Note: the PDK is modified. The flow below ran on IHP SG13G2 with a modified .lib file, in which the cells' delays, pin capacitances and power were randomly rescaled. The results are therefore not those of the original IHP SG13G2. The other PDK files (.lef, .gds, wire RC) are unchanged.

**config.mk**
```make
export PLATFORM = ihp-sg13g2
export DESIGN_NAME = memory_turn_ctrl
export DESIGN_NICKNAME = d
export VERILOG_FILES = /design/src/rtl/memory_turn_ctrl.sv
export SDC_FILE = /design/constraint.sdc
export NUM_CORES = 1
export LEC_CHECK = 0
export BUFFER_PORTS_ARGS = -buffer_cell sg13g2_buf_1
export CAP_MARGIN = 20
export CORE_MARGIN = 24
export CORE_UTILIZATION = 24
export CTS_CLUSTER_SIZE = 8
export DETAILED_ROUTE_END_ITERATION = 12
export LIB_FILES = /design/modified/sg13g2_stdcell_typ_1p20V_25C.lib
export MAX_ROUTING_LAYER = Metal4
export PLACE_DENSITY = 0.37
export SLEW_MARGIN = 25
export SYNTH_ARGS = -nofsm -noshare
export SYNTH_HDL_FRONTEND = slang
export SYNTH_SLANG_ARGS = --single-unit
```
**constraint.sdc**
```tcl
create_clock -name clk -period 2.5 [get_ports clk]
set_input_delay 0.25 -clock clk [delete_from_list [all_inputs] [get_ports clk]]
set_output_delay 0.25 -clock clk [all_outputs]
set_load 0.005 [all_outputs]
```
**src/rtl/memory_turn_ctrl.sv**
```systemverilog
// Turn controller for the memory-pairs game: two picks per turn, match scoring,
// player rotation on mismatch or timeout, and winner/tie detection at game end.
module memory_turn_ctrl #(
  parameter int NUM_PLAYERS = 2,
  parameter int NUM_PAIRS   = 8,
  parameter int VAL_W       = 4,
  parameter int IDX_W       = 8,
  parameter int SCORE_W     = 8,
  parameter int PAIR_W      = 8,
  localparam int PW         = (NUM_PLAYERS < 2) ? 1 : $clog2(NUM_PLAYERS)
) (
  input  logic                           clk,
  input  logic                           rst,
  input  logic                           new_game,
  input  logic                           pick_valid,
  input  logic [IDX_W-1:0]               pick_idx,
  input  logic [VAL_W-1:0]               pick_val,
  input  logic                           time_up,
  output logic                           pick_ready,
  output logic [PW-1:0]                  player,
  output logic [IDX_W-1:0]               sel1_idx,
  output logic [IDX_W-1:0]               sel2_idx,
  output logic                           result_valid,
  output logic                           match,
  output logic                           timeout,
  output logic                           dup_err,
  output logic [NUM_PLAYERS*SCORE_W-1:0] score,
  output logic [PAIR_W-1:0]              pairs_found,
  output logic                           game_over,
  output logic [PW-1:0]                  winner,
  output logic                           tie
);

  localparam logic [1:0] S_FIRST  = 2'd0;
  localparam logic [1:0] S_SECOND = 2'd1;
  localparam logic [1:0] S_EVAL   = 2'd2;
  localparam logic [1:0] S_DONE   = 2'd3;

  localparam logic [PW-1:0]      LAST_PLAYER = PW'(NUM_PLAYERS - 1);
  localparam logic [PAIR_W-1:0]  PAIRS_TOTAL = PAIR_W'(NUM_PAIRS);
  localparam logic [PAIR_W-1:0]  PAIR_ONE    = PAIR_W'(1);
  localparam logic [SCORE_W-1:0] SCORE_ONE   = SCORE_W'(1);

  function automatic logic [PW-1:0] next_player(input logic [PW-1:0] p);
    return (p == LAST_PLAYER) ? '0 : p + PW'(1);
  endfunction

  logic [1:0]         r_state;
  logic               r_armed;
  logic [PW-1:0]      r_player;
  logic [IDX_W-1:0]   r_sel1;
  logic [IDX_W-1:0]   r_sel2;
  logic [VAL_W-1:0]   r_v1;
  logic [VAL_W-1:0]   r_v2;
  logic               r_result_valid;
  logic               r_match;
  logic               r_timeout;
  logic               r_dup;
  logic [SCORE_W-1:0] r_score [NUM_PLAYERS];
  logic [PAIR_W-1:0]  r_pairs;

  // r_armed keeps every output, pick_ready included, at 0 for the cycle after a clear
  always_ff @(posedge clk or negedge rst) begin
    if (!rst) begin
      r_state        <= S_FIRST;
      r_armed        <= 1'b0;
      r_player       <= '0;
      r_sel1         <= '0;
      r_sel2         <= '0;
      r_v1           <= '0;
      r_v2           <= '0;
      r_result_valid <= 1'b0;
      r_match        <= 1'b0;
      r_timeout      <= 1'b0;
      r_dup          <= 1'b0;
      r_pairs        <= '0;
      for (int k = 0; k < NUM_PLAYERS; k++) r_score[k] <= '0;
    end else if (new_game) begin
      r_state        <= S_FIRST;
      r_armed        <= 1'b0;
      r_player       <= '0;
      r_sel1         <= '0;
      r_sel2         <= '0;
      r_v1           <= '0;
      r_v2           <= '0;
      r_result_valid <= 1'b0;
      r_match        <= 1'b0;
      r_timeout      <= 1'b0;
      r_dup          <= 1'b0;
      r_pairs        <= '0;
      for (int k = 0; k < NUM_PLAYERS; k++) r_score[k] <= '0;
    end else begin
      r_armed        <= 1'b1;
      r_result_valid <= 1'b0;
      r_timeout      <= 1'b0;
      r_dup          <= 1'b0;
      case (r_state)
        S_FIRST: begin
          if (r_armed) begin
            if (pick_valid) begin
              r_sel1  <= pick_idx;
              r_v1    <= pick_val;
              r_state <= S_SECOND;
            end else if (time_up) begin
              r_timeout <= 1'b1;
              r_player  <= next_player(r_player);
            end
          end
        end
        S_SECOND: begin
          if (pick_valid) begin
            if (pick_idx == r_sel1) begin
              r_dup <= 1'b1;
            end else begin
              r_sel2  <= pick_idx;
              r_v2    <= pick_val;
              r_state <= S_EVAL;
            end
          end else if (time_up) begin
            r_timeout <= 1'b1;
            r_player  <= next_player(r_player);
            r_state   <= S_FIRST;
          end
        end
        S_EVAL: begin
          r_result_valid <= 1'b1;
          if (r_v1 == r_v2) begin
            r_match           <= 1'b1;
            r_score[r_player] <= r_score[r_player] + SCORE_ONE;
            r_pairs           <= r_pairs + PAIR_ONE;
            r_state           <= (r_pairs + PAIR_ONE == PAIRS_TOTAL) ? S_DONE : S_FIRST;
          end else begin
            r_match  <= 1'b0;
            r_player <= next_player(r_player);
            r_state  <= S_FIRST;
          end
        end
        default: ;
      endcase
    end
  end

  // strict '>' keeps the lowest-index holder of the maximum as winner
  logic [SCORE_W-1:0] w_max;
  logic [PW-1:0]      w_winner;
  logic               w_tie;

  always_comb begin
    w_max    = r_score[0];
    w_winner = '0;
    w_tie    = 1'b0;
    for (int k = 1; k < NUM_PLAYERS; k++) begin
      if (r_score[k] > w_max) begin
        w_max    = r_score[k];
        w_winner = PW'(k);
        w_tie    = 1'b0;
      end else if (r_score[k] == w_max) begin
        w_tie = 1'b1;
      end
    end
  end

  for (genvar g = 0; g < NUM_PLAYERS; g++) begin : g_score
    assign score[g*SCORE_W +: SCORE_W] = r_score[g];
  end

  assign game_over    = (r_state == S_DONE);
  assign pick_ready   = r_armed & ((r_state == S_FIRST) | (r_state == S_SECOND));
  assign player       = r_player;
  assign sel1_idx     = r_sel1;
  assign sel2_idx     = r_sel2;
  assign result_valid = r_result_valid;
  assign match        = r_match;
  assign timeout      = r_timeout;
  assign dup_err      = r_dup;
  assign pairs_found  = r_pairs;
  assign winner       = game_over ? w_winner : '0;
  assign tie          = game_over & w_tie;

endmodule

```
**ihp-sg13g2_excerpts/config.mk**
```make
# Some lines of ihp-sg13g2/config.mk
# A value set with ?= is a default, which the design's own settings replace.
export DONT_USE_CELLS += \
sg13g2_lgcp_1 \
sg13g2_sighold \
sg13g2_slgcp_1 \
sg13g2_dfrbp_2
export MIN_ROUTING_LAYER    ?= Metal2
export MAX_ROUTING_LAYER    ?= Metal5
```
**ihp-sg13g2_excerpts/tech.lef**
```lef
# Some lines of ihp-sg13g2/lef/sg13g2_tech.lef
LAYER Metal1
  TYPE ROUTING ;
  DIRECTION HORIZONTAL ;
  PITCH 0.42 ;
  WIDTH 0.16 ;
END Metal1
LAYER Metal2
  TYPE ROUTING ;
  DIRECTION VERTICAL ;
  PITCH 0.48 ;
  WIDTH 0.20 ;
END Metal2
LAYER Metal3
  TYPE ROUTING ;
  DIRECTION HORIZONTAL ;
  PITCH 0.42 ;
  WIDTH 0.20 ;
END Metal3
LAYER Metal4
  TYPE ROUTING ;
  DIRECTION VERTICAL ;
  PITCH 0.48 ;
  WIDTH 0.20 ;
END Metal4
LAYER Metal5
  TYPE ROUTING ;
  DIRECTION HORIZONTAL ;
  PITCH 0.42 ;
  WIDTH 0.20 ;
END Metal5
# Some lines of ihp-sg13g2/lef/sg13g2_stdcell.lef
SITE CoreSite
  CLASS CORE ;
  SIZE 0.48 BY 3.78 ;
END CoreSite
```
**ihp-sg13g2_excerpts/setRC.tcl**
```tcl
# Some lines of ihp-sg13g2/setRC.tcl
# Resistance in kohm and capacitance in pF, per um of wire. Final timing uses extracted values instead.
set_layer_rc -layer Metal2 -resistance 2.53519E-03 -capacitance 1.69121E-04
set_layer_rc -layer Metal3 -resistance 1.54329E-03 -capacitance 1.82832E-04
set_layer_rc -layer Metal4 -resistance 6.31424E-04 -capacitance 1.66454E-04
set_layer_rc -layer Metal5 -resistance 6.84051E-04 -capacitance 8.57431E-05
set_wire_rc -signal -resistance 2.07259E-03 -capacitance 1.73072E-04
set_wire_rc -clock -resistance 2.48603E-03 -capacitance 1.44812E-04
```
**ihp-sg13g2_excerpts/modified/cells.lib**
```liberty
/* modified .lib (not the original values) */
/* An excerpt, not the whole library; the values are the modified ones that the flow read. It holds,
   for a selection of cell families, the type with the most instances after synthesis of the first
   run. Some cells of the worst setup path after layout of the first run are included. Some of that
   path's arcs have their delay table, with only the index points near the path's slews and loads.
   Where several tables fit an arc's edges, the slowest sets its delay; tables that set no delay on
   this path are left out. The other tables are samples, cut to their first index points. Other
   cells, attributes and tables are omitted. */
/* /design/modified/sg13g2_stdcell_typ_1p20V_25C.lib (modified) */
library (sg13g2_stdcell_typ_1p20V_25C) {
  delay_model : table_lookup;
  capacitive_load_unit (1,pf);
  leakage_power_unit : "1pW";
  time_unit : "1ns";
  voltage_unit : "1V";
  input_threshold_pct_fall : 50;
  input_threshold_pct_rise : 50;
  nom_voltage : 1.2;
  output_threshold_pct_fall : 50;
  output_threshold_pct_rise : 50;
  slew_lower_threshold_pct_fall : 20;
  slew_lower_threshold_pct_rise : 20;
  slew_upper_threshold_pct_fall : 80;
  slew_upper_threshold_pct_rise : 80;
  power_lut_template (POWER_7x7ds1) {
    variable_1 : input_transition_time;
    variable_2 : total_output_net_capacitance;
  }
  lu_table_template (TIMING_DELAY_7x7ds1) {
    variable_1 : input_net_transition;
    variable_2 : total_output_net_capacitance;
  }
  power_lut_template (passive_POWER_7x1ds1) {
    variable_1 : input_transition_time;
  }
  cell (sg13g2_a21oi_1) {
    area : 9.072;
    cell_leakage_power : 70.9757;
    pin (Y) {
      direction : "output";
      function : "!((A1*A2)+B1)";
      timing () {
        related_pin : "A2";
        timing_sense : negative_unate;
        timing_type : combinational;
        cell_rise (TIMING_DELAY_7x7ds1) {
          index_1 ("0.0186, 0.0966");
          index_2 ("0.001, 0.0234");
          values ( \
            "0.073627, 0.249844", \
            "0.111387, 0.294314" \
          );
        }
      }
    }
    pin (A1) {
      direction : "input";
      capacitance : 0.00319476;
    }
    pin (A2) {
      direction : "input";
      capacitance : 0.00323246;
    }
    pin (B1) {
      direction : "input";
      capacitance : 0.00305099;
    }
  }
  cell (sg13g2_and3_1) {
    area : 12.7008;
    cell_leakage_power : 61.598;
    pin (X) {
      direction : "output";
      function : "(A*B*C)";
      timing () {
        related_pin : "A";
        timing_sense : positive_unate;
        timing_type : combinational;
        cell_rise (TIMING_DELAY_7x7ds1) {
          index_1 ("0.0186, 0.0966");
          index_2 ("0.001, 0.0234");
          values ( \
            "0.147437, 0.271433", \
            "0.199588, 0.324422" \
          );
        }
      }
    }
    pin (A) {
      direction : "input";
      capacitance : 0.00276393;
    }
    pin (B) {
      direction : "input";
      capacitance : 0.00274071;
    }
    pin (C) {
      direction : "input";
      capacitance : 0.0027495;
    }
  }
  cell (sg13g2_buf_1) {
    area : 7.2576;
    cell_leakage_power : 82.7377;
    pin (X) {
      direction : "output";
      function : "A";
      timing () {
        related_pin : "A";
        timing_sense : positive_unate;
        timing_type : combinational;
        cell_fall (TIMING_DELAY_7x7ds1) {
          index_1 ("0.3294, 0.6408");
          index_2 ("0.0234, 0.039, 0.0648");
          values ( \
            "0.210156, 0.247916, 0.310186", \
            "0.256254, 0.294052, 0.356173" \
          );
        }
      }
    }
    pin (A) {
      direction : "input";
      capacitance : 0.00244446;
    }
  }
  cell (sg13g2_dfrbpq_1) {
    area : 48.9888;
    cell_leakage_power : 469.675;
    pin (Q) {
      direction : "output";
      function : "IQ";
      timing () {
        related_pin : "CLK";
        timing_sense : non_unate;
        timing_type : rising_edge;
        cell_fall (TIMING_DELAY_7x7ds1) {
          index_1 ("0.0186, 0.0966, 0.174");
          index_2 ("0.001, 0.0234, 0.039");
          values ( \
            "0.229885, 0.311586, 0.363159", \
            "0.285922, 0.367811, 0.419588", \
            "0.323594, 0.405439, 0.45716" \
          );
        }
      }
    }
    pin (CLK) {
      direction : "input";
      capacitance : 0.0026312;
      internal_power () {
        rise_power (passive_POWER_7x1ds1) {
          index_1 ("0.0186, 0.0966");
          values ( \
            "0.0086165, 0.00831519" \
          );
        }
      }
    }
    pin (D) {
      direction : "input";
      capacitance : 0.00134864;
    }
    pin (RESET_B) {
      direction : "input";
      capacitance : 0.00483233;
    }
    ff (IQ,IQN) {
      clear : "RESET_B'";
      clocked_on : "CLK";
      next_state : "D";
    }
  }
  cell (sg13g2_inv_1) {
    area : 5.4432;
    cell_leakage_power : 54.8128;
    pin (Y) {
      direction : "output";
      function : "!(A)";
      timing () {
        related_pin : "A";
        timing_sense : negative_unate;
        timing_type : combinational;
        cell_rise (TIMING_DELAY_7x7ds1) {
          index_1 ("0.0186, 0.0966");
          index_2 ("0.001, 0.0234, 0.039");
          values ( \
            "0.0224155, 0.0925376, 0.139669", \
            "0.0434184, 0.138843, 0.187853" \
          );
        }
      }
    }
    pin (A) {
      direction : "input";
      capacitance : 0.0031542;
    }
  }
  cell (sg13g2_mux2_1) {
    area : 18.144;
    cell_leakage_power : 167.511;
    pin (X) {
      direction : "output";
      function : "(!S*A0)+(S*A1)";
      timing () {
        related_pin : "A0";
        timing_sense : positive_unate;
        timing_type : combinational;
        cell_rise (TIMING_DELAY_7x7ds1) {
          index_1 ("0.0186, 0.0966");
          index_2 ("0.001, 0.0234");
          values ( \
            "0.0956479, 0.181146", \
            "0.138643, 0.224544" \
          );
        }
      }
    }
    pin (A0) {
      direction : "input";
      capacitance : 0.00255811;
    }
    pin (A1) {
      direction : "input";
      capacitance : 0.00265384;
    }
    pin (S) {
      direction : "input";
      capacitance : 0.00464629;
    }
  }
  cell (sg13g2_nand2_1) {
    area : 7.2576;
    cell_leakage_power : 38.1854;
    pin (Y) {
      direction : "output";
      function : "!(A*B)";
      internal_power () {
        related_pin : "B";
        rise_power (POWER_7x7ds1) {
          index_1 ("0.0186, 0.0966");
          index_2 ("0.001, 0.0234, 0.039");
          values ( \
            "0.00147698, 0.00158869, 0.00157", \
            "0.00136147, 0.00148561, 0.00148955" \
          );
        }
      }
    }
    pin (A) {
      direction : "input";
      capacitance : 0.00259734;
    }
    pin (B) {
      direction : "input";
      capacitance : 0.00268031;
    }
  }
  cell (sg13g2_nand2b_1) {
    area : 9.072;
    pin (Y) {
      direction : "output";
      function : "!(!A_N*B)";
      timing () {
        related_pin : "A_N";
        timing_sense : positive_unate;
        timing_type : combinational;
        cell_fall (TIMING_DELAY_7x7ds1) {
          index_1 ("0.0966, 0.174");
          index_2 ("0.001, 0.0234");
          values ( \
            "0.12711, 0.256593", \
            "0.153886, 0.283766" \
          );
        }
      }
    }
    pin (A_N) {
      direction : "input";
      capacitance : 0.00201796;
    }
    pin (B) {
      direction : "input";
      capacitance : 0.00272283;
    }
  }
  cell (sg13g2_nor2_1) {
    area : 7.2576;
    cell_leakage_power : 76.2896;
    pin (Y) {
      direction : "output";
      function : "!(A+B)";
    }
    pin (A) {
      direction : "input";
      capacitance : 0.00422655;
    }
    pin (B) {
      direction : "input";
      capacitance : 0.00405749;
    }
  }
  cell (sg13g2_nor4_1) {
    area : 10.8864;
    pin (Y) {
      direction : "output";
      function : "!(A+B+C+D)";
      timing () {
        related_pin : "B";
        timing_sense : negative_unate;
        timing_type : combinational;
        cell_rise (TIMING_DELAY_7x7ds1) {
          index_1 ("0.0966, 0.174");
          index_2 ("0.001, 0.0234, 0.039");
          values ( \
            "0.205413, 0.610202, 0.887801", \
            "0.23072, 0.641918, 0.920099" \
          );
        }
      }
    }
    pin (A) {
      direction : "input";
      capacitance : 0.00415158;
    }
    pin (B) {
      direction : "input";
      capacitance : 0.00417417;
    }
    pin (C) {
      direction : "input";
      capacitance : 0.00413154;
    }
    pin (D) {
      direction : "input";
      capacitance : 0.0039373;
    }
  }
  cell (sg13g2_o21ai_1) {
    area : 9.072;
    cell_leakage_power : 62.0536;
    pin (Y) {
      direction : "output";
      function : "!((A1+A2)*B1)";
      timing () {
        related_pin : "A1";
        timing_sense : negative_unate;
        timing_type : combinational;
        cell_rise (TIMING_DELAY_7x7ds1) {
          index_1 ("0.0186, 0.0966, 0.174");
          index_2 ("0.001, 0.0234, 0.039");
          values ( \
            "0.0969202, 0.324259, 0.479927", \
            "0.138255, 0.371246, 0.527324", \
            "0.165132, 0.411459, 0.568109" \
          );
        }
      }
    }
    pin (A1) {
      direction : "input";
      capacitance : 0.00380985;
    }
    pin (A2) {
      direction : "input";
      capacitance : 0.00377488;
    }
    pin (B1) {
      direction : "input";
      capacitance : 0.00362688;
    }
  }
  cell (sg13g2_or3_1) {
    area : 12.7008;
    cell_leakage_power : 84.1269;
    pin (X) {
      direction : "output";
      function : "(A+B+C)";
      timing () {
        related_pin : "A";
        timing_sense : positive_unate;
        timing_type : combinational;
        cell_rise (TIMING_DELAY_7x7ds1) {
          index_1 ("0.0186, 0.0966, 0.174");
          index_2 ("0.001, 0.0234");
          values ( \
            "0.0968346, 0.198296", \
            "0.158163, 0.260215", \
            "0.199858, 0.303549" \
          );
        }
      }
    }
    pin (A) {
      direction : "input";
      capacitance : 0.00313902;
    }
    pin (B) {
      direction : "input";
      capacitance : 0.00305843;
    }
    pin (C) {
      direction : "input";
      capacitance : 0.00290773;
    }
  }
  cell (sg13g2_xor2_1) {
    area : 14.5152;
    cell_leakage_power : 97.953;
    pin (X) {
      direction : "output";
      function : "(A^B)";
      timing () {
        related_pin : "B";
        timing_sense : positive_unate;
        timing_type : combinational;
        when : "!A";
        cell_fall (TIMING_DELAY_7x7ds1) {
          index_1 ("0.0186, 0.0966");
          index_2 ("0.001, 0.0234");
          values ( \
            "0.153023, 0.268146", \
            "0.212016, 0.329869" \
          );
        }
      }
      internal_power () {
        related_pin : "B";
        rise_power (POWER_7x7ds1) {
          index_1 ("0.0186, 0.0966, 0.174");
          index_2 ("0.001, 0.0234, 0.039");
          values ( \
            "0.00675361, 0.00635567, 0.00614993", \
            "0.00609129, 0.00603853, 0.00590561", \
            "0.00594336, 0.00596349, 0.00586594" \
          );
        }
      }
    }
    pin (A) {
      direction : "input";
      capacitance : 0.00764121;
    }
    pin (B) {
      direction : "input";
      capacitance : 0.00683036;
    }
  }
}
```
# results with the modified .lib
# Yosys cells after proc, flatten, opt, wreduce, memory -nomap -nowiden
# Cells that the tools add are included.
op_classes:
  magnitude_cmp: 3
  n_addsub: 3
  bitwise: 4
  eq_ne: 13
  n_mux: 63
  reduce_logical: 14
ops:
  columns: ["cell", "n"]
  rows:
  - ["$mux 8", 15]
  - ["$mux 16", 3]
  - ["$mux 4", 8]
  - ["$mux 1", 24]
  - ["$add 8x1->8 const B", 2]
  - ["$bwmux 16", 1]
  - ["$eq 8x8->1", 2]
  - ["$mux 2", 8]
  - ["$reduce_bool 2->1", 6]
  - ["$ne 3x3->1 const B", 3]
  - ["$reduce_and 3->1", 3]
  - ["$demux 8 s1", 1]
  - ["$eq 8x4->1 const B", 1]
  - ["$gt 8x8->1", 1]
  - ["$ne 4x4->1 const B", 2]
  - ["$pmux 2 s3", 1]
  - ["$reduce_and 5->1", 1]
  - ["$eq 2x2->1 const B", 2]
  - ["$eq 4x4->1", 1]
  - ["$reduce_bool 4->1", 1]
  - ["$pmux 1 s3", 1]
  - ["$and 1x1->1", 2]
  - ["$eq 2x1->1 const B", 1]
  - ["$ge 2x2->1 const B", 1]
  - ["other kinds (9)", 9]
totals:
  ff_bits: 56
  elab_cells: 114
  in_bits: 17
  output_inout_bits: 49

# Logic depth before layout (Yosys ltp)
# Gate-level depths: netlist of the first run.
logic_depth:
  depth_word: 9
  depth_mapped: 7
  ltp_nobuf: 5

# Worst setup path before layout of the first run
# No wires, ideal clock.
synth_path:
  path_type: "register to register"
  startpoint: "register r_v1[1]"
  endpoint: "register r_pairs[4], in the netlist pairs_found[4]"
  slack_ns: 0.701
  required_ns: 2.298
  period_less_slack_ns: 1.799
  arrival_ns: 1.598
  stages_incl_launch_ff: 6
  n_path_buf: 0
  path_cell_list: "dfrbpq_1 > xor2_1 > or2_2 > nor4_1 > xnor2_1 > nor2_1"
synth_via:
  elab_chain_cells: 3
synth_lines:
  columns: ["element", "line_no", "rtl"]
  rows:
  - ["start: declaration", "53", "logic [VAL_W-1:0] r_v1;"]
  - ["start signal: assignment", "102", "r_v1 <= pick_val;"]
  - ["$eq 4x4->1", "127", "if (r_v1 == r_v2) begin"]
  - ["$reduce_bool 2->1 (no source line)", null, null]
  - ["$reduce_and 2->1 (no source line)", null, null]
  - ["end signal: assignment", "130", "r_pairs <= r_pairs + PAIR_ONE;"]
  - ["end: declaration", "60", "logic [PAIR_W-1:0] r_pairs;"]
# No other way between the ends.
# A chain may end at the register's enable or synchronous reset.

# Worst setup path in the final report of the first run
layout_path:
  startpoint: "register r_sel1[4], in the netlist sel1_idx[4]"
  endpoint: "register r_sel2[3], in the netlist sel2_idx[3]"
layout_via:
  elab_chain_cells: 3
layout_lines:
  columns: ["element", "line_no", "rtl"]
  rows:
  - ["start: declaration", "51", "logic [IDX_W-1:0] r_sel1;"]
  - ["start signal: assignment", "101", "r_sel1 <= pick_idx;"]
  - ["$eq 8x8->1", "112", "if (pick_idx == r_sel1) begin"]
  - ["$ne 2x2->1 (no source line)", null, null]
  - ["$reduce_and 3->1 (no source line)", null, null]
  - ["end signal: assignment", "115", "r_sel2 <= pick_idx;"]
  - ["end: declaration", "52", "logic [IDX_W-1:0] r_sel2;"]
# No other way between the ends.

# Use of the excerpt's cells after synthesis of the first run
synth_cell_usage:
  columns: ["cell_type", "n", "total_area_um2"]
  rows:
  - ["dfrbpq_1", 56, 2743.4]
  - ["nand2_1", 52, 377.4]
  - ["a21oi_1", 33, 299.4]
  - ["xor2_1", 30, 435.5]
  - ["nor2_1", 30, 217.7]
  - ["nand2b_1", 19, 172.4]
  - ["buf_1", 12, 87.1]
  - ["nor4_1", 10, 108.9]
  - ["inv_1", 10, 54.4]
  - ["o21ai_1", 9, 81.6]
  - ["mux2_1", 3, 54.4]
  - ["and3_1", 2, 25.4]
  - ["or3_1", 2, 25.4]
  - ["types not in the excerpt (20)", 71, 823.7]
  - ["all cells", 339, 5506.7]

# Worst setup path after layout of the first run, arc by arc
# With extracted wires. A load is pins plus wire; the timer also models wire resistance, so a delay can differ from the table's value at that load.
layout_path_start:
  path_type: "register to register"
  launch_clock_arrival_ns: 0.1968
layout_arcs:
  columns: ["cell_type", "pins", "edge_in_out", "input_wire_delay_ns", "in_slew_ns", "load_pF", "cell_delay_ns"]
  rows:
  - ["dfrbpq_1", "CLK -> Q", "rise -> fall", 0.0000, 0.0341, 0.0149, 0.2915]
  - ["xor2_1", "B -> X", "fall -> fall", 0.0002, 0.0799, 0.0064, 0.2276]
  - ["nor4_1", "B -> Y", "fall -> rise", 0.0001, 0.1301, 0.0143, 0.4576]
  - ["a21oi_1", "A1 -> Y", "rise -> fall", 0.0003, 0.4407, 0.0305, 0.4584]
  - ["buf_1", "A -> X", "fall -> fall", 0.0010, 0.3494, 0.0293, 0.2271]
  - ["nand2b_1", "A_N -> Y", "fall -> fall", 0.0004, 0.1077, 0.0043, 0.1500]
  - ["a21oi_1", "A2 -> Y", "fall -> rise", 0.0000, 0.0563, 0.0032, 0.1095]
layout_capture:
  arrival_ns: 2.1204
  required_ns: 2.4942
  slack_ns: 0.3738

# results with the modified .lib
==> impl_results.md, run 1 <==
- Status: completed
- VDD IR-drop max: 1.75 mV
- Register area: between 2000 and 3000 sq um
- Chip Height: approximately 200 microns
- Worst path slowest cell: nor4_1
- Cell Area, Synth: ~5500 sq um
- Fmax: between 400 and 500 MHz
- Root buf cell: buf_8
- Clk sinks: 56
- Clock Path Buffers: 2
- RSZ-0062 raised after global routing: false
- Core region area: between 20000 and 25000 sq um
- Post_cts resized: 0
- WS Path Type: reg -> reg
- CTS H-tree depth: 3
- Final hold viol count: 0
- Grt ovf: 0
- Crit start category: flip-flop
- Detailed placement HPWL: 10.1 mm
- Post-CTS Hold Buffers: 0
- CTS tree: done
- Synth Instances: about 340
- Die area: a little under 40000 sq um
- Worst Path Required: roughly 2.5 ns
- Tap Cells: 0
- Layout cell share with drive strength beyond 1: 0.0346
- Worst path cell trace: xor2_1 > nor4_1 > a21oi_1 > buf_1 > nand2b_1 > a21oi_1
- WL/cell: 29.1 microns
- Post-CTS Setup Repair Bufs: 0
- Clock buffer count from CTS: 9
- IO Count: 66
- Port bufs: between 60 and 70
- Vias in the first global route: around 2900
- CP Max Fanout: 8
- Flop2flop setup slack: ~0.37 ns
- Worst-Margin Slew: 0.441 ns
- Worst setup EP type: flip-flop
- Final Max Tran Viols: 0
- Top_reg_cell synth: dfrbpq_1
- Cells on worst reg2reg path: 6
- Period minus WS final: roughly 2.1 ns
- LEAKAGE: roughly 860 nW
- Area of the multi-input gates: between 2000 and 3000 sq um
- FF-to-FF End: sel2_idx[3]
- RR Startpoint: sel1_idx[4]
- Synth cell types: 33
- Max-cap viol count: 0
- Via count normalized by instance count: 5.89
- Post-Syn Area per Cell: about 16 sq um
- Clock Latency Late Sink: 0.20 ns
- GRT Util Overall: 0.0607
- HP Class: in -> reg
- DRC violation count after routing: 0
- Antenna cells: 0
- Net Count, Synth: about 360
- Largest net degree at the start of global routing: 9
- FILL cells: approximately 1600
- Setup TNS: 0 ns
- Reg clk slew, reported paths: ~0.03 ns
- Initial antenna violation count: 0
- Nets@finish: between 400 and 500
- Detailed Route WL: approximately 13 mm
- Period Utilization, post-route: 0.850
- Max-fanout violation count: 0
- Iter 0 DRT Violations: between 100 and 150
- Critical path launch point: sel1_idx[4]
- Area grow syn2layout: 14.0%
- Clock skew: between 0.002 and 0.003 ns
- WP data arrival: 2.12 ns
- Post-layout instance area: 6280 sq um
- Slowest stage delay, CP: roughly 0.46 ns
- Die Width: 199 microns
- First-pass GRT wire length: around 19 mm
- Row count: 39
- GP Congestion: roughly 0.64
- Critical Path End: sel2_idx[3]
- Pwr/cell area: roughly 240 nW/um^2
- Worst slew margin: 0.824
- Initial core utilization: 0.247
- Antenna Nets Post-Route: 0
- Post-DP Area: between 6000 and 7000 sq um
- Vias: ~2600
- Synth Warn #: 1
- Setup Viol. Count Final: 0
- Most common cell on crit path: a21oi_1
- Seq/Total Area, Yosys: 0.498
- First-pass iteration count of the detailed router: 4
- Yosys reg bits: 56
## worst min path at each step
stage,start,endpoint,slack [ns],cells past startpoint
floorplan,rst,dup_err,0.39,0
global placement,match,match,0.44,2
detailed placement,match,match,0.45,2
CTS,pick_val[3],r_v1[3],0.28,3
global route,pick_val[0],r_v2[0],0.30,3
finish,pick_val[3],r_v1[3],0.29,3
## sequential cells by signal, indices dropped and copies added (netlist names)
signal and cells:
r_armed 1, sel2_idx 8, timeout 1, r_v1 4, score 16, sel1_idx 8
r_v2 4, match 1, r_state 2, player 1, pairs_found 8, result_valid 1
dup_err 1
## cell type report
cell class / count / area share
multi-input combinational: 255 / 0.402
clock buffer: 9 / 0.0338
sequential: 56 / 0.437
timing repair buffer: 103 / 0.119
inverter: 10 / 0.00867
## power by group
part           internal (mW)  total (mW)  switching (mW)
registers              0.974       0.992          0.0181
clock network          0.170       0.390           0.220
logic                 0.0458       0.155           0.109
## critical path, delay by kind of cell, from the launching register on
family	cells	cell delay (ns)
flip-flops	1	0.29
buffers and inverters	1	0.23
AO/OA/AOI/OAI	2	0.57
XOR/XNOR	1	0.23
AND/OR/NAND/NOR	2	0.61
## metal layers
metal | routed length (microns) | share of wire | vias up | global-route usage
Metal2 | 6390 | 0.51 | 1175 | 0.101
Metal4 | 26 | 0.0021 | 0 | 0
Metal5 | 0 | 0 | - | -
Metal1 | - | - | 1366 | -
Metal3 | 6210 | 0.49 | 10 | 0.0767
## metrics by stage
step	utilization	hold slack (ns)	instances	setup slack, ns	power (mW)
floorplan	-	0.395	339	0.701	1.10
CTS	0.282	0.277	433	0.357	1.56
finish	0.282	0.291	433	0.374	1.54
global route	0.282	0.295	433	0.151	1.61
global placement	0.272	0.439	424	0.308	1.16
detailed placement	0.272	0.449	424	0.293	1.16
## kinds of logic (layout without fill, tap and decap cells)
group / count (synthesis) / after routing / synth area share
and+or+nand+nor: 166 / 166 / 0.264
DFF: 56 / 56 / 0.498
AOI/OAI and AO/OA: 45 / 45 / 0.0761
xor gates and xnor gates: 41 / 41 / 0.108
buffers and inverters: 28 / 122 / 0.0438
muxes: 3 / 3 / 0.00988
## cell usage in the layout (no fill, tap or decap), drive strengths merged
master,count
dfrbpq,56
xor2,30
a21o,1
nor2b,8
and2,1
xnor2,11
nor4,11
or2,2
o21ai,9
mux2,3
buf,112
or3,2
nand3b,3
a22oi,1
inv,10
nor3,8
nor2,30
a21oi,33
nand2,53
nand4,6
nand3,19
or4,1
nand2b,20
and3,2
a221oi,1
## synthesized netlist by cell type (all sizes together), types with 2 or more instances
master   n  area (sq um)
inv     10          54.4
or3      2          25.4
nor2    30           218
nand4    6          65.3
and3     2          25.4
nand2   53           388
nor3     8          87.1
buf     18           187
nand2b  20           187
a21oi   33           299
xnor2   11           160
xor2    30           435
nor2b    8          72.6
o21ai    9          81.6
nor4    11           131
mux2     3          54.4
nand3   19           172
nand3b   3          38.1
or2      2          20.0
dfrbpq  56          2740
(Power assumes the default switching activity.)
==> run 2: changes to the inputs <==
--- a/config.mk
+++ b/config.mk
@@ -8,12 +8,12 @@
 export BUFFER_PORTS_ARGS = -buffer_cell sg13g2_buf_1
 export CAP_MARGIN = 20
 export CORE_MARGIN = 24
-export CORE_UTILIZATION = 24
+export CORE_UTILIZATION = 30
 export CTS_CLUSTER_SIZE = 8
 export DETAILED_ROUTE_END_ITERATION = 12
 export LIB_FILES = /design/modified/sg13g2_stdcell_typ_1p20V_25C.lib
 export MAX_ROUTING_LAYER = Metal4
-export PLACE_DENSITY = 0.37
+export PLACE_DENSITY = 0.45
 export SLEW_MARGIN = 25
 export SYNTH_ARGS = -nofsm -noshare
 export SYNTH_HDL_FRONTEND = slang
# results with the modified .lib
==> run 2 against run 1 <==
Effect of this change:
- cell count fell by 1.2%
- global-route usage increased by 0.53 points
- sequential cell count is the same
- highest routed layer unchanged
- setup slack gained 0.024 ns
- sequential share of layout area up 0.78 points
- core utilization grew 6.3 points
- combinational power is 4% lower
- via count decreased by 2.5%
- critical endpoint is now tie
- die area decreased by 15%
==> impl_results.md, run 2 (same netlist as run 1, synthesis figures left out) <==
- FILL cells: 1205 (-22%)
- Vias: 2488 (-2.5%)
- Final Max Tran Viols: 0 (unchanged)
- Area of the multi-input gates: 2520 sq um (unchanged)
- Period minus WS final: 2.10 ns (-0.0236 ns)
- CTS H-tree depth: 3 (unchanged)
- Placed insts: 419 (-1.2%)
- Largest register FFs: 16 (unchanged)
- LEAKAGE: 633 nW (-27%)
- WS Path Type: reg -> out
- HP Class: in -> reg
- Reg clk slew, reported paths: 0.06 ns (+0.03 ns)
- Slack of the critical path: 0.397 ns (+0.0236 ns)
- Detailed placement HPWL: 9.38 mm (-7.5%)
- Die area: 33700 sq um (-15%)
- Clock Latency Late Sink: 0.26 ns (+0.06 ns)
- Post-CTS Hold Buffers: 0 (unchanged)
- Worst slew margin: 0.739 (-0.0854)
- CP Max Fanout: 6 (-2)
- Max-fanout violation count: 0 (unchanged)
- Area grow syn2layout: 12.0%
- Worst path cell trace: xor2_1 > nor4_1 > nand2_1 > nor3_1 > buf_1
- VDD IR-drop max: 3.72 mV (+110%)
- Root buf cell: buf_4
- CTS tree: done
- Iter 0 DRT Violations: 71 (-34%)
- Min Hold Slack: 0.221 ns (-0.0704 ns)
- Chip Height: 183 microns (-8.0%)
- Row count: 35 (-10%)
- Largest net degree at the start of global routing: 9 (unchanged)
- GRT Util Overall: 0.0661 (+0.00535)
- Grt ovf: 0 (unchanged)
- Period Utilization, post-route: 0.841 (-0.00944)
- Post_cts resized: 0 (unchanged)
- DRC violation count after routing: 0 (unchanged)
- Antenna Nets Post-Route: 0 (unchanged)
- IO Count: 66 (unchanged)
- Clk sinks: 56 (unchanged)
- Pwr/cell area: 229 nW/um^2 (-6.6%)
- Worst-Margin Slew: 0.655 ns (+0.214 ns)
- Post-CTS Setup Repair Bufs: 0 (unchanged)
- Core region area: 17900 sq um (-20%)
- Setup TNS: 0 ns (unchanged)
- Status: completed
- GP Congestion: 0.635 (-0.35%)
- First-pass iteration count of the detailed router: 4 (unchanged)
- WP data arrival: 1.85 ns (-0.27 ns)
- Post-Layout Cell Count: 428 (-1.2%)
- Worst Path Required: 2.25 ns (-0.24 ns)
- Die Width: 183 microns (-8.0%)
- Via count normalized by instance count: 5.81 (-1.3%)
- Clock skew: 0.00389 ns (+0.00126 ns)
- Detailed Route WL: 11.6 mm (-7.9%)
- Nets@finish: 447 (-1.1%)
- Antenna cells: 0 (unchanged)
- Register area: 2740 sq um (unchanged)
- Fmax: 476 MHz (+1.1%)
- Initial antenna violation count: 0 (unchanged)
- Layout cell share with drive strength beyond 1: 0.0444 (+0.00975)
- Commonest non-fill, non-tap cells in the layout: buf_1 (94), dfrbpq_1 (56), nand2_1 (52), a21oi_1 (33)
- Worst setup EP type: primary output
- Max-cap viol count: 0 (unchanged)
- Setup Viol. Count Final: 0 (unchanged)
- Final hold viol count: 0 (unchanged)
- Port bufs: 65 (unchanged)
- Vias in the first global route: 2722 (-4.5%)
- Worst path slowest cell: nor4_1
- Clock Path Buffers: 2 (unchanged)
- Initial core utilization: 0.307 (+0.0604)
- First-pass GRT wire length: 18.0 mm (-7.0%)
- RSZ-0062 raised after global routing: false
- Crit start category: flip-flop
- DP Worst Slack: 0.411 ns (+0.118 ns)
- Tap Cells: 0 (unchanged)
- WL/cell: 27.2 microns (-6.8%)
- Slowest stage delay, CP: 0.43 ns (-0.03 ns)
- Most common cell after layout, fill and taps aside: buf_1
- Clock buffer count from CTS: 9 (unchanged)
-- run 2: changes by cell type in the layout (fill, tap and decap cells not counted), sizes merged --
cell,delta
buf,-5
-- run 2: metrics by stage --
step                      cell area, sq um  power (mW)  utilization
final                                 6170        1.41        0.344
after global placement                6040        1.15        0.337
after global routing                  6170        1.48        0.344
after CTS                             6170        1.43        0.344
after detailed placement              6040        1.15        0.337
after floorplan                       5510        1.10            -
-- run 2: layout make-up --
cell class,instances,share of cell area
sequential,56,0.445
multi-input combinational,255,0.409
timing repair buffer,98,0.116
clock buffer,9,0.0212
inverter,10,0.00882
-- run 2: power breakdown --
group	internal (mW)	switching (mW)	total, mW
combinational	0.0450	0.104	0.149
sequential	0.969	0.0189	0.988
clock	0.0850	0.188	0.273
total	1.10	0.311	1.41
-- run 2: worst paths after layout --
check                             from            to  slack, ns  cells past startpoint
setup / recovery              score[5]           tie       0.40                      5
hold / removal             pick_val[0]       r_v2[0]       0.22                      3
setup reg to reg           sel1_idx[7]   sel2_idx[2]       0.44                      7
hold reg to reg            sel2_idx[1]   sel2_idx[1]       0.47                      2
max in group asynchronous          rst  result_valid       1.45                      4
min in group asynchronous          rst   sel2_idx[4]       0.35                      1
-- run 2: per-layer routing --
metal / share of wire / global-route usage / vias up / routed length [microns]
Metal2: 0.52 / 0.111 / 1121 / 6030
Metal1: - / - / 1349 / -
Metal4: 0.0036 / 0 / 0 / 42
Metal3: 0.48 / 0.0827 / 18 / 5550
Metal5: 0 / - / - / 0
-- run 2: worst max-delay path: cells and delay by family, from the launching register on --
| family | cells | cell delay (ns) |
|---|---|---|
| xor+xnor | 1 | 0.27 |
| buf+inv | 1 | 0.14 |
| flops | 1 | 0.37 |
| simple gates | 3 | 0.82 |
==> run 3: changes to the inputs <==
==> constraint.sdc (replaced) <==
create_clock -name clk -period 2 [get_ports clk]
set_input_delay 0.2 -clock clk [delete_from_list [all_inputs] [get_ports clk]]
set_output_delay 0.2 -clock clk [all_outputs]
set_load 0.005 [all_outputs]
# results with the modified .lib
==> run 3 against run 2 <==
Effect of this change:
- register-to-register slack worse by 0.31 ns
- cell count rose by 8.4%
- critical path depth increased by 1
- cell area up 5.6%
- highest routed layer unchanged
- critical path type is now reg -> reg
- largest power group unchanged
- sequential power increased by 24%
- hold slack lost 0.042 ns
- wire length up 3.0%
==> impl_results.md, run 3 (same netlist as run 1, synthesis figures left out) <==
- Largest register FFs: 16 (unchanged)
- Core region area: 17900 sq um (unchanged)
- Crit start category: flip-flop
- VDD IR-drop max: 3.46 mV (-6.8%)
- Period minus WS final: 1.87 ns
- Antenna cells: 0 (unchanged)
- Wl on Metal2: 6.30 mm (+4.4%)
- Power Total: 1.78 mW (+26%)
- Clock Latency Late Sink: 0.26 ns (about the same)
- Initial core utilization: 0.307 (unchanged)
- Metal4 wire length: 144 microns (+240%)
- Layout cell share with drive strength beyond 1: 0.0991 (+0.0547)
- Int Pwr: 1.39 mW (+26%)
- Worst slew margin: 0.832 (+0.0935)
- First-pass GRT wire length: 18.8 mm (+4.4%)
- CTS H-tree depth: 3 (unchanged)
- Tap Cells: 0 (unchanged)
- Die Width: 183 microns (unchanged)
- Worst Path Required: 2.07 ns (-0.18 ns)
- Clock buffer count from CTS: 9 (unchanged)
- Clock power share: 0.188 (-0.006)
- Vias: 2609 (+4.9%)
- Vias in the first global route: 2822 (+3.7%)
- LEAKAGE: 613 nW (-3.1%)
- Iter 0 DRT Violations: 111 (+56%)
- Max-cap viol count: 0 (unchanged)
- Antenna Nets Post-Route: 0 (unchanged)
- Row count: 35 (unchanged)
- WL/cell: 25.8 microns (-5.0%)
- Sw frac: 0.219 (-0.00176)
- Setup Viol. Count Final: 0 (unchanged)
- DRC violation count after routing: 0 (unchanged)
- WS Path Type: reg -> reg
- Die area: 33700 sq um (unchanged)
- Clock skew: 0.00503 ns (+0.00113 ns)
- Clk sinks: 56 (unchanged)
- Flop pwr share: 0.694 (-0.006)
- Clock Path Buffers: 2 (unchanged)
- Port bufs: 65 (unchanged)
- Most common cell after layout, fill and taps aside: buf_1
- RSZ-0062 raised after global routing: true
- Detailed Route WL: 12.0 mm (+3.0%)
- Wire length on Metal3: 5.53 mm (-0.32%)
- Placed insts: 445 (+6.2%)
- Nets@finish: 483 (+8.1%)
- Grt ovf: 0 (unchanged)
- Post-CTS Hold Buffers: 0 (unchanged)
- HP Class: in -> reg
- First-pass iteration count of the detailed router: 6 (+2)
- Max-fanout violation count: 0 (unchanged)
- CTS tree: done
- GRT Util Overall: 0.0680 (+0.00186)
- Largest net degree at the start of global routing: 9 (unchanged)
- WP data arrival: 1.94 ns (+0.09 ns)
- Reg clk slew, reported paths: 0.05 ns (about the same)
- Detailed placement HPWL: 9.61 mm (+2.5%)
- Pwr/cell area: 273 nW/um^2 (+19%)
- Area grow syn2layout: 18.4%
- CP Max Fanout: 5 (-1)
- Status: completed
- Root buf cell: buf_4
- Worst setup EP type: flip-flop
- Logic pwr share: 0.118 (+0.012)
- Post-Layout Cell Count: 464 (+8.4%)
- Top routing layer in use: Metal4
- Initial antenna violation count: 0 (unchanged)
- Final hold viol count: 0 (unchanged)
- Via count normalized by instance count: 5.62 (-3.3%)
- Commonest non-fill, non-tap cells in the layout: buf_1 (122), nand2_1 (52), dfrbpq_1 (42), a21oi_1 (33), xor2_1 (30)
- Final Max Tran Viols: 0 (unchanged)
- IO Count: 66 (unchanged)
- NetSw: 388 uW (+25%)
- Fmax: between 500 and 600 MHz
- FILL cells: 1219 (+1.2%)
- GP Congestion: 0.625 (-1.5%)
- Period Utilization, post-route: 0.933
- Worst-Margin Slew: 0.420 ns (-0.234 ns)
- Chip Height: 183 microns (unchanged)
-- run 3: cell count changes in the layout (fill, tap and decap cells not counted) --
cell      previous run  this run
nor2_2               0         1
and3_1               2         1
buf_8                0         1
nor4_2               1         3
dfrbpq_1            56        42
and3_2               0         1
buf_1               94       122
nor2_1              30        29
nor3_1               6         5
nor4_1              10         8
dfrbpq_2             0        14
nor3_2               2         3
buf_2                4        11
-- run 3: critical path, stage by stage (launching register included) --
cell	delay, ns
dfrbpq_1	0.29
xor2_1	0.21
buf_2	0.15
or2_2	0.29
nor4_1	0.33
xnor2_1	0.31
nor2_1	0.10
-- run 3: power groups by stage --
stage          sequential, mW  clock, mW  combinational (mW)
3_5_place_dp             1.25          0               0.205
4_1_cts                  1.23      0.358               0.207
3_3_place_gp             1.25          0               0.205
6_report                 1.23      0.334               0.209
2_1_floorplan            1.25          0               0.122
5_1_grt                  1.23      0.402               0.240
-- run 3: metal layers --
metal | up-vias | global-route usage
Metal3 | 18 | 0.0807
Metal4 | 0 | 0.00213
Metal5 | - | -
Metal2 | 1152 | 0.117
Metal1 | 1439 | -
-- run 3: area by class of cell --
class                      instances  area [sq um]  area share
clock buffer                       9           131      0.0200
multi-input combinational        255          2550       0.392
inverter                          10          54.4     0.00835
sequential                        56          2770       0.425
timing repair buffer             134          1010       0.155
-- run 3: worst paths after layout --
path / from / endpoint / slack, ns / depth (start not counted)
min reg2reg: match / match / 0.46 / 2
max in group asynchronous: rst / dup_err / 1.11 / 3
min: pick_val[2] / r_v1[2] / 0.18 / 3
max: r_v1[1] / pairs_found[4] / 0.13 / 6
min in group asynchronous: rst / score[6] / 0.53 / 2
max reg2reg: r_v1[1] / pairs_found[4] / 0.13 / 6
-- run 3: through the flow --
stage                      util  worst slack [ns]  setup TNS (ns)  cell area (sq um)  hold slack (ns)
after floorplan               -             0.201               0               5510            0.345
final                     0.364             0.133               0               6520            0.178
after detailed placement  0.349            0.0366               0               6240            0.442
after CTS                 0.356            0.0161               0               6380            0.160
after global placement    0.349             0.102               0               6240            0.441
after global routing      0.364           -0.0319          -0.131               6520            0.165
-- run 3: repair_timing --
action / CTS / global route
pin swaps: 0 / 14
setup endpoints to repair: 1 / 35
gates resized for setup: 2 / 21
setup buffers: 0 / 10
cloned: 0 / 0
